[config.mk]
export PLATFORM = asap7
export DESIGN_NAME = id_exe_stage_reg_flat
export DESIGN_NICKNAME = d
export VERILOG_FILES = /design/src/rtl/arm_pkg.sv /design/src/rtl/id_exe_stage_reg_if.sv /design/src/rtl/cond_check.sv /design/src/rtl/id_exe_stage_reg.sv /design/src/flat_wrapper.sv
export SDC_FILE = /design/constraint.sdc
export NUM_CORES = 1
export LEC_CHECK = 0
export BUFFER_PORTS_ARGS = -buffer_cell BUFx4_ASAP7_75t_R
export CAP_MARGIN = 15
export CORE_UTILIZATION = 48
export CORNER = TC
export CTS_CLUSTER_SIZE = 8
export DETAILED_ROUTE_END_ITERATION = 12
export PLACE_DENSITY = 0.78
export SLEW_MARGIN = 20
export SYNTH_ARGS = -nofsm -noshare
export SYNTH_HDL_FRONTEND = slang
export SYNTH_HIERARCHICAL = 1
export SYNTH_MINIMUM_KEEP_SIZE = 0
export SYNTH_SLANG_ARGS = --single-unit
[constraint.sdc]
# times in ps, capacitances in fF
create_clock -name clk -period 250 [get_ports clk]
set_input_delay 25 -clock clk [delete_from_list [all_inputs] [get_ports clk]]
set_output_delay 25 -clock clk [all_outputs]
set_load 2 [all_outputs]
[src/rtl/arm_pkg.sv]
// Shared ARM core definitions: ALU command codes, condition-field encodings
// and status-register bit positions.
package arm_pkg;

    localparam logic [3:0] EXE_MOV = 4'b0001;
    localparam logic [3:0] EXE_MVN = 4'b1001;
    localparam logic [3:0] EXE_ADD = 4'b0010;
    localparam logic [3:0] EXE_ADC = 4'b0011;
    localparam logic [3:0] EXE_SUB = 4'b0100;
    localparam logic [3:0] EXE_SBC = 4'b0101;
    localparam logic [3:0] EXE_AND = 4'b0110;
    localparam logic [3:0] EXE_ORR = 4'b0111;
    localparam logic [3:0] EXE_EOR = 4'b1000;

    typedef enum logic [3:0] {
        COND_EQ = 4'b0000,
        COND_NE = 4'b0001,
        COND_CS = 4'b0010,
        COND_CC = 4'b0011,
        COND_MI = 4'b0100,
        COND_PL = 4'b0101,
        COND_VS = 4'b0110,
        COND_VC = 4'b0111,
        COND_HI = 4'b1000,
        COND_LS = 4'b1001,
        COND_GE = 4'b1010,
        COND_LT = 4'b1011,
        COND_GT = 4'b1100,
        COND_LE = 4'b1101,
        COND_AL = 4'b1110,
        COND_NV = 4'b1111
    } cond_e;

    localparam int SR_N = 3;
    localparam int SR_Z = 2;
    localparam int SR_C = 1;
    localparam int SR_V = 0;

endpackage

[src/rtl/id_exe_stage_reg_if.sv]
// ID->EXE pipeline bundle. master = ID side (drives *_in, observes *_out),
// slave = the stage register (reads *_in, drives *_out).
interface id_exe_stage_reg_if #(
    parameter int DATA_W = 32,
    parameter int REG_W  = 4
);
    logic              illegal_in;
    logic [3:0]        cond_in;
    logic [3:0]        sr_in;
    logic [3:0]        exe_cmd_in;
    logic              mem_read_in, mem_write_in, wb_en_in, b_in, s_in;
    logic [DATA_W-1:0] pc_in, val_rn_in, val_rm_in;
    logic              imm_in;
    logic [11:0]       shift_op_in;
    logic [23:0]       simm24_in;
    logic [REG_W-1:0]  dest_in, src1_in, src2_in;

    // valid_out marks a live instruction; a bubble has valid_out=0 and all control 0
    logic              valid_out;
    logic [3:0]        exe_cmd_out;
    logic              mem_read_out, mem_write_out, wb_en_out, b_out, s_out;
    logic [DATA_W-1:0] pc_out, val_rn_out, val_rm_out;
    logic              imm_out;
    logic [11:0]       shift_op_out;
    logic [23:0]       simm24_out;
    logic [REG_W-1:0]  dest_out, src1_out, src2_out;

    modport master (
        output illegal_in, cond_in, sr_in, exe_cmd_in, mem_read_in, mem_write_in,
               wb_en_in, b_in, s_in, pc_in, val_rn_in, val_rm_in, imm_in,
               shift_op_in, simm24_in, dest_in, src1_in, src2_in,
        input  valid_out, exe_cmd_out, mem_read_out, mem_write_out, wb_en_out,
               b_out, s_out, pc_out, val_rn_out, val_rm_out, imm_out,
               shift_op_out, simm24_out, dest_out, src1_out, src2_out
    );

    modport slave (
        input  illegal_in, cond_in, sr_in, exe_cmd_in, mem_read_in, mem_write_in,
               wb_en_in, b_in, s_in, pc_in, val_rn_in, val_rm_in, imm_in,
               shift_op_in, simm24_in, dest_in, src1_in, src2_in,
        output valid_out, exe_cmd_out, mem_read_out, mem_write_out, wb_en_out,
               b_out, s_out, pc_out, val_rn_out, val_rm_out, imm_out,
               shift_op_out, simm24_out, dest_out, src1_out, src2_out
    );
endinterface

[src/rtl/cond_check.sv]
// ARM condition-field evaluator against {N,Z,C,V}. Purely combinational;
// shared with the branch unit.
module cond_check
    import arm_pkg::*;
(
    input  logic [3:0] cond_in,
    input  logic [3:0] sr_in,
    output logic       cond_ok
);
    logic n, z, c, v;

    assign n = sr_in[SR_N];
    assign z = sr_in[SR_Z];
    assign c = sr_in[SR_C];
    assign v = sr_in[SR_V];

    always_comb begin
        cond_ok = 1'b0;
        case (cond_e'(cond_in))
            COND_EQ: cond_ok = z;
            COND_NE: cond_ok = ~z;
            COND_CS: cond_ok = c;
            COND_CC: cond_ok = ~c;
            COND_MI: cond_ok = n;
            COND_PL: cond_ok = ~n;
            COND_VS: cond_ok = v;
            COND_VC: cond_ok = ~v;
            COND_HI: cond_ok = c & ~z;
            COND_LS: cond_ok = ~c | z;
            COND_GE: cond_ok = (n == v);
            COND_LT: cond_ok = (n != v);
            COND_GT: cond_ok = ~z & (n == v);
            COND_LE: cond_ok = z | (n != v);
            COND_AL: cond_ok = 1'b1;
            default: cond_ok = 1'b0;
        endcase
    end
endmodule

[src/rtl/id_exe_stage_reg.sv]
// ID/EXE pipeline register with condition gating, illegal squash, freeze and flush.
// Optional macro KILL_CNT_EN adds a saturating count of bubbles written.
module id_exe_stage_reg
    import arm_pkg::*;
#(
    parameter int DATA_W = 32,
    parameter int REG_W  = 4
) (
    input  logic        clk,
    input  logic        rst,
    input  logic        flush,
    input  logic        freeze,
    id_exe_stage_reg_if.slave bus,
    output logic [15:0] kill_cnt
);
    logic cond_ok;
    logic pass;

    cond_check u_cond_check (
        .cond_in (bus.cond_in),
        .sr_in   (bus.sr_in),
        .cond_ok (cond_ok)
    );

    // Control inputs are undriven for illegal encodings, so pass gates all of them
    assign pass = cond_ok & ~bus.illegal_in;

    always_ff @(posedge clk) begin
        if (rst || flush) begin
            bus.valid_out     <= 1'b0;
            bus.exe_cmd_out   <= '0;
            bus.mem_read_out  <= 1'b0;
            bus.mem_write_out <= 1'b0;
            bus.wb_en_out     <= 1'b0;
            bus.b_out         <= 1'b0;
            bus.s_out         <= 1'b0;
            bus.pc_out        <= '0;
            bus.val_rn_out    <= '0;
            bus.val_rm_out    <= '0;
            bus.imm_out       <= 1'b0;
            bus.shift_op_out  <= '0;
            bus.simm24_out    <= '0;
            bus.dest_out      <= '0;
            bus.src1_out      <= '0;
            bus.src2_out      <= '0;
        end else if (!freeze) begin
            bus.pc_out        <= bus.pc_in;
            bus.val_rn_out    <= bus.val_rn_in;
            bus.val_rm_out    <= bus.val_rm_in;
            bus.imm_out       <= bus.imm_in;
            bus.shift_op_out  <= bus.shift_op_in;
            bus.simm24_out    <= bus.simm24_in;
            bus.dest_out      <= bus.dest_in;
            bus.src1_out      <= bus.src1_in;
            bus.src2_out      <= bus.src2_in;
            bus.valid_out     <= pass;
            bus.exe_cmd_out   <= pass ? bus.exe_cmd_in : 4'b0000;
            bus.mem_read_out  <= pass & bus.mem_read_in;
            bus.mem_write_out <= pass & bus.mem_write_in;
            bus.wb_en_out     <= pass & bus.wb_en_in;
            bus.b_out         <= pass & bus.b_in;
            bus.s_out         <= pass & bus.s_in;
        end
    end

`ifdef KILL_CNT_EN
    logic [15:0] kill_q;
    logic        bubble;

    // A flush overrides freeze, so it always writes a bubble
    assign bubble = flush | (~freeze & ~pass);

    always_ff @(posedge clk) begin
        if (rst) begin
            kill_q <= '0;
        end else if (bubble && kill_q != 16'hFFFF) begin
            kill_q <= kill_q + 16'd1;
        end
    end

    assign kill_cnt = kill_q;
`else
    assign kill_cnt = 16'h0000;
`endif
endmodule

[src/flat_wrapper.sv]
// flat-port wrapper written by rule: the top's interface ports become plain ports
module id_exe_stage_reg_flat import arm_pkg::*;
#(
    parameter int DATA_W = 32,
    parameter int REG_W  = 4
)
  (clk, rst, flush, freeze, kill_cnt, bus_illegal_in, bus_cond_in, bus_sr_in, bus_exe_cmd_in, bus_mem_read_in, bus_mem_write_in, bus_wb_en_in, bus_b_in, bus_s_in, bus_pc_in, bus_val_rn_in, bus_val_rm_in, bus_imm_in, bus_shift_op_in, bus_simm24_in, bus_dest_in, bus_src1_in, bus_src2_in, bus_valid_out, bus_exe_cmd_out, bus_mem_read_out, bus_mem_write_out, bus_wb_en_out, bus_b_out, bus_s_out, bus_pc_out, bus_val_rn_out, bus_val_rm_out, bus_imm_out, bus_shift_op_out, bus_simm24_out, bus_dest_out, bus_src1_out, bus_src2_out);
  id_exe_stage_reg_if #(.DATA_W(DATA_W), .REG_W(REG_W)) bus_i ();
  input  logic clk;
  input  logic rst;
  input  logic flush;
  input  logic freeze;
  output logic [15:0] kill_cnt;
  input wire logic [$bits(bus_i.illegal_in)-1:0] bus_illegal_in;
  input wire logic [$bits(bus_i.cond_in)-1:0] bus_cond_in;
  input wire logic [$bits(bus_i.sr_in)-1:0] bus_sr_in;
  input wire logic [$bits(bus_i.exe_cmd_in)-1:0] bus_exe_cmd_in;
  input wire logic [$bits(bus_i.mem_read_in)-1:0] bus_mem_read_in;
  input wire logic [$bits(bus_i.mem_write_in)-1:0] bus_mem_write_in;
  input wire logic [$bits(bus_i.wb_en_in)-1:0] bus_wb_en_in;
  input wire logic [$bits(bus_i.b_in)-1:0] bus_b_in;
  input wire logic [$bits(bus_i.s_in)-1:0] bus_s_in;
  input wire logic [$bits(bus_i.pc_in)-1:0] bus_pc_in;
  input wire logic [$bits(bus_i.val_rn_in)-1:0] bus_val_rn_in;
  input wire logic [$bits(bus_i.val_rm_in)-1:0] bus_val_rm_in;
  input wire logic [$bits(bus_i.imm_in)-1:0] bus_imm_in;
  input wire logic [$bits(bus_i.shift_op_in)-1:0] bus_shift_op_in;
  input wire logic [$bits(bus_i.simm24_in)-1:0] bus_simm24_in;
  input wire logic [$bits(bus_i.dest_in)-1:0] bus_dest_in;
  input wire logic [$bits(bus_i.src1_in)-1:0] bus_src1_in;
  input wire logic [$bits(bus_i.src2_in)-1:0] bus_src2_in;
  output wire logic [$bits(bus_i.valid_out)-1:0] bus_valid_out;
  output wire logic [$bits(bus_i.exe_cmd_out)-1:0] bus_exe_cmd_out;
  output wire logic [$bits(bus_i.mem_read_out)-1:0] bus_mem_read_out;
  output wire logic [$bits(bus_i.mem_write_out)-1:0] bus_mem_write_out;
  output wire logic [$bits(bus_i.wb_en_out)-1:0] bus_wb_en_out;
  output wire logic [$bits(bus_i.b_out)-1:0] bus_b_out;
  output wire logic [$bits(bus_i.s_out)-1:0] bus_s_out;
  output wire logic [$bits(bus_i.pc_out)-1:0] bus_pc_out;
  output wire logic [$bits(bus_i.val_rn_out)-1:0] bus_val_rn_out;
  output wire logic [$bits(bus_i.val_rm_out)-1:0] bus_val_rm_out;
  output wire logic [$bits(bus_i.imm_out)-1:0] bus_imm_out;
  output wire logic [$bits(bus_i.shift_op_out)-1:0] bus_shift_op_out;
  output wire logic [$bits(bus_i.simm24_out)-1:0] bus_simm24_out;
  output wire logic [$bits(bus_i.dest_out)-1:0] bus_dest_out;
  output wire logic [$bits(bus_i.src1_out)-1:0] bus_src1_out;
  output wire logic [$bits(bus_i.src2_out)-1:0] bus_src2_out;
  assign bus_i.illegal_in = bus_illegal_in;
  assign bus_i.cond_in = bus_cond_in;
  assign bus_i.sr_in = bus_sr_in;
  assign bus_i.exe_cmd_in = bus_exe_cmd_in;
  assign bus_i.mem_read_in = bus_mem_read_in;
  assign bus_i.mem_write_in = bus_mem_write_in;
  assign bus_i.wb_en_in = bus_wb_en_in;
  assign bus_i.b_in = bus_b_in;
  assign bus_i.s_in = bus_s_in;
  assign bus_i.pc_in = bus_pc_in;
  assign bus_i.val_rn_in = bus_val_rn_in;
  assign bus_i.val_rm_in = bus_val_rm_in;
  assign bus_i.imm_in = bus_imm_in;
  assign bus_i.shift_op_in = bus_shift_op_in;
  assign bus_i.simm24_in = bus_simm24_in;
  assign bus_i.dest_in = bus_dest_in;
  assign bus_i.src1_in = bus_src1_in;
  assign bus_i.src2_in = bus_src2_in;
  assign bus_valid_out = bus_i.valid_out;
  assign bus_exe_cmd_out = bus_i.exe_cmd_out;
  assign bus_mem_read_out = bus_i.mem_read_out;
  assign bus_mem_write_out = bus_i.mem_write_out;
  assign bus_wb_en_out = bus_i.wb_en_out;
  assign bus_b_out = bus_i.b_out;
  assign bus_s_out = bus_i.s_out;
  assign bus_pc_out = bus_i.pc_out;
  assign bus_val_rn_out = bus_i.val_rn_out;
  assign bus_val_rm_out = bus_i.val_rm_out;
  assign bus_imm_out = bus_i.imm_out;
  assign bus_shift_op_out = bus_i.shift_op_out;
  assign bus_simm24_out = bus_i.simm24_out;
  assign bus_dest_out = bus_i.dest_out;
  assign bus_src1_out = bus_i.src1_out;
  assign bus_src2_out = bus_i.src2_out;
  id_exe_stage_reg #(.DATA_W(DATA_W), .REG_W(REG_W)) u_core (.clk(clk), .rst(rst), .flush(flush), .freeze(freeze), .bus(bus_i), .kill_cnt(kill_cnt));
endmodule
==> flow_metrics.env <==
export IMPL_status="completed"
export IMPL_totalWireLength_um=2478
export IMPL_drv_cap=0
export IMPL_start_util=0.4866
export IMPL_cts_tree="done"
export IMPL_fin_area_um2=142.7
export IMPL_critical_path_class="register to primary output"
export IMPL_nets=1349
export IMPL_wl_per_cell_um=1.914
export IMPL_synth_top_area_frac=0.4880
export IMPL_grt_max_degree=156
export IMPL_synth_cell_type_count=26
export IMPL_htreeDepth=4
export IMPL_fin_crit_sh=0.8109
export IMPL_p_leak_uw=0.1489
export IMPL_cp_arrival_ps=178
export IMPL_slew_violations=0
export IMPL_yosysMostFrequentCell="INVx1"
export IMPL_setup_viol=0
export IMPL_tightest_slew_ps=138.7
export IMPL_async_reset_ff_frac=0
export IMPL_clk_transition_reported_paths_ps=16
export IMPL_fin_crit_ps=202.7
export IMPL_placed_area_um2=124.9
export IMPL_grt_total_usage=0.1140
export IMPL_critical_path_max_fanout=2
export IMPL_clockBufferDepth=2
export IMPL_area_growth_pct=54.04
export IMPL_rows=51
export IMPL_n_antenna_cell=0
export IMPL_worstPathRequired_ps=225
export IMPL_ant_nets=0
export IMPL_synthTopCellsByCount="INVx1, DFFHQNx1, OA211x2"
export IMPL_hp_start="bus_val_rm_in[14]"
export IMPL_fmax_mhz=4933
export IMPL_skew_ps=0
export IMPL_hold_viol=0
export IMPL_synthCells=713
export IMPL_drive_above_1_share=0.7024
export IMPL_syn_area_um2=92.63
export IMPL_pin_count=338
export IMPL_stdcell_count=1295
export IMPL_port_buffers=321
export IMPL_yosysWarnings=34
export IMPL_rsz0062_at_grt="no"
export IMPL_core_um2=190.4
export IMPL_design_die_area_um2=252.5
export IMPL_ys_seq_area_frac=0.4880
export IMPL_ys_ff_latch=155
export IMPL_cts_buffers=17
export IMPL_r2r_start="u_core/bus.pc_out[24]"
export IMPL_avgSynthCellArea_um2=0.1299
export IMPL_crit_start="u_core/bus.val_rm_out[19]"
export IMPL_relSlewSlack=0.5665
export IMPL_synth_ff_type="DFFHQNx1"
export IMPL_end_kind="primary output"
export IMPL_dp_hpwl_um=1699
export IMPL_max_vdd_ir_drop_mv=7.047
export IMPL_die_h_um=15.89
export IMPL_num_vias=7945
export IMPL_drt_pass1_iterations=4
export IMPL_insertion_delay_ps=81
export IMPL_gp_congestion=0.5629
export IMPL_fillers=839
export IMPL_placedCellCount=1103
export IMPL_hold_class="input pin to register"
export IMPL_startpoint_type="register"
export IMPL_cts_root_buffer="BUFx4"
export IMPL_vias_per_cell=6.135
export IMPL_drc=0
export IMPL_dieWidth_um=15.89
export IMPL_grt_pass1_wl_um=3655
export IMPL_synthTopCellsByArea="DFFHQNx1, OA211x2, OR2x2, INVx1, BUFx2"
export IMPL_drt_initial_drc_count=227
export IMPL_grt_pass1_vias=7404
export IMPL_synth_area_leader_cell="DFFHQNx1"
export IMPL_grt_overflow_total=0
export IMPL_cts_sinks=155
export IMPL_p_per_area_nw_per_um2=12950
state kept, by name (all words and copies together) (netlist names), 4 cells and up:
name,cells
u_core/bus.pc_out,32
u_core/bus.val_rm_out,32
u_core/bus.val_rn_out,32
u_core/bus.simm24_out,24
u_core/bus.shift_op_out,12
u_core/bus.dest_out,4
u_core/bus.exe_cmd_out,4
u_core/bus.src1_out,4
u_core/bus.src2_out,4
timing repair:
item,CTS,global route
endpoints found under the hold margin,85,68
setup buffers,0,0
endpoints found under the setup margin,0,0
gates resized for setup,0,0
hold buffers,94,68
cell type report:
type / instances / area, um2 / area share
multi-input combinational: 328 / 33.90 / 0.2376
sequential: 155 / 45.20 / 0.3168
clock inverter: 9 / 1.079 / 0.007562
tap: 102 / 2.974 / 0.02085
timing repair buffer: 501 / 46.79 / 0.3279
tie: 16 / 0.6998 / 0.004905
inverter: 163 / 7.159 / 0.05017
clock buffer: 21 / 4.884 / 0.03423
power breakdown:
part	switching, uW	total (uW)	internal (uW)
Sequential	8.37	778	770
Clock	300	736	436
Combinational	123	333	210
cells by family after synthesis:
kind of cell              count (synthesis)  share of synthesized area
buffers and inverters                   229                     0.1456
and+or+nand+nor                         164                     0.1568
AOI/OAI and AO/OA                       163                     0.2075
DFF                                     155                     0.4880
xor gates and xnor gates                  1                   0.001731
other                                     1                  0.0004722
critical path, cell delays in order (launching register included):
cell	delay, ps
DFFHQNx1	53
INVx1	13
BUFx4	29
routing by layer:
| layer | wire, um | share of wire | vias up | GRT usage |
|---|---|---|---|---|
| M6 | 0 | 0 | 0 | 0 |
| M7 | 0 | 0 | - | 0 |
| M3 | 1061 | 0.43 | 617 | 0.2028 |
| M4 | 339 | 0.14 | 183 | 0.07288 |
| M5 | 155 | 0.063 | 2 | 0.04376 |
| M2 | 922 | 0.37 | 3958 | 0.2459 |
| M1 | - | - | 3185 | - |
worst paths after layout:
path	to	slack, ps	cells past startpoint
setup reg to reg	u_core/bus.pc_out[24]	136	3
hold / removal	u_core/bus.val_rm_out[14]	4	3
hold reg to reg	u_core/bus.exe_cmd_out[1]	68	2
setup / recovery	bus_val_rm_out[19]	47	2
stage by stage:
step           hold WS [ps]  TNS [ps]  utilization  worst slack, ps  total power (uW)
2_1_floorplan         31.96         0            -            8.924             964.1
3_3_place_gp          56.65    -239.0       0.6562           -26.70              1087
3_5_place_dp          56.83    -254.7       0.6562           -28.93              1088
4_1_cts            0.009839         0       0.7235            45.55              1834
5_1_grt             0.04959         0       0.7495            37.91              1890
6_report              3.860         0       0.7495            47.28              1847
cells in the final DEF (no fill, tap or decap), types with 2 or more instances in the layout:
cell type,instances
AND2x2,8
AND3x1,2
AND4x2,2
AO32x1,9
AOI211x1,2
BUFx10,17
BUFx2,162
BUFx24,4
BUFx3,12
BUFx4,322
BUFx6f,5
DFFHQNx1,155
INVx1,162
INVx3,5
INVx5,2
INVx6,2
NAND2x1,2
OA211x2,146
OA21x2,2
OR2x2,145
TIELOx1,16
Power figures use the tool's default switching activity.
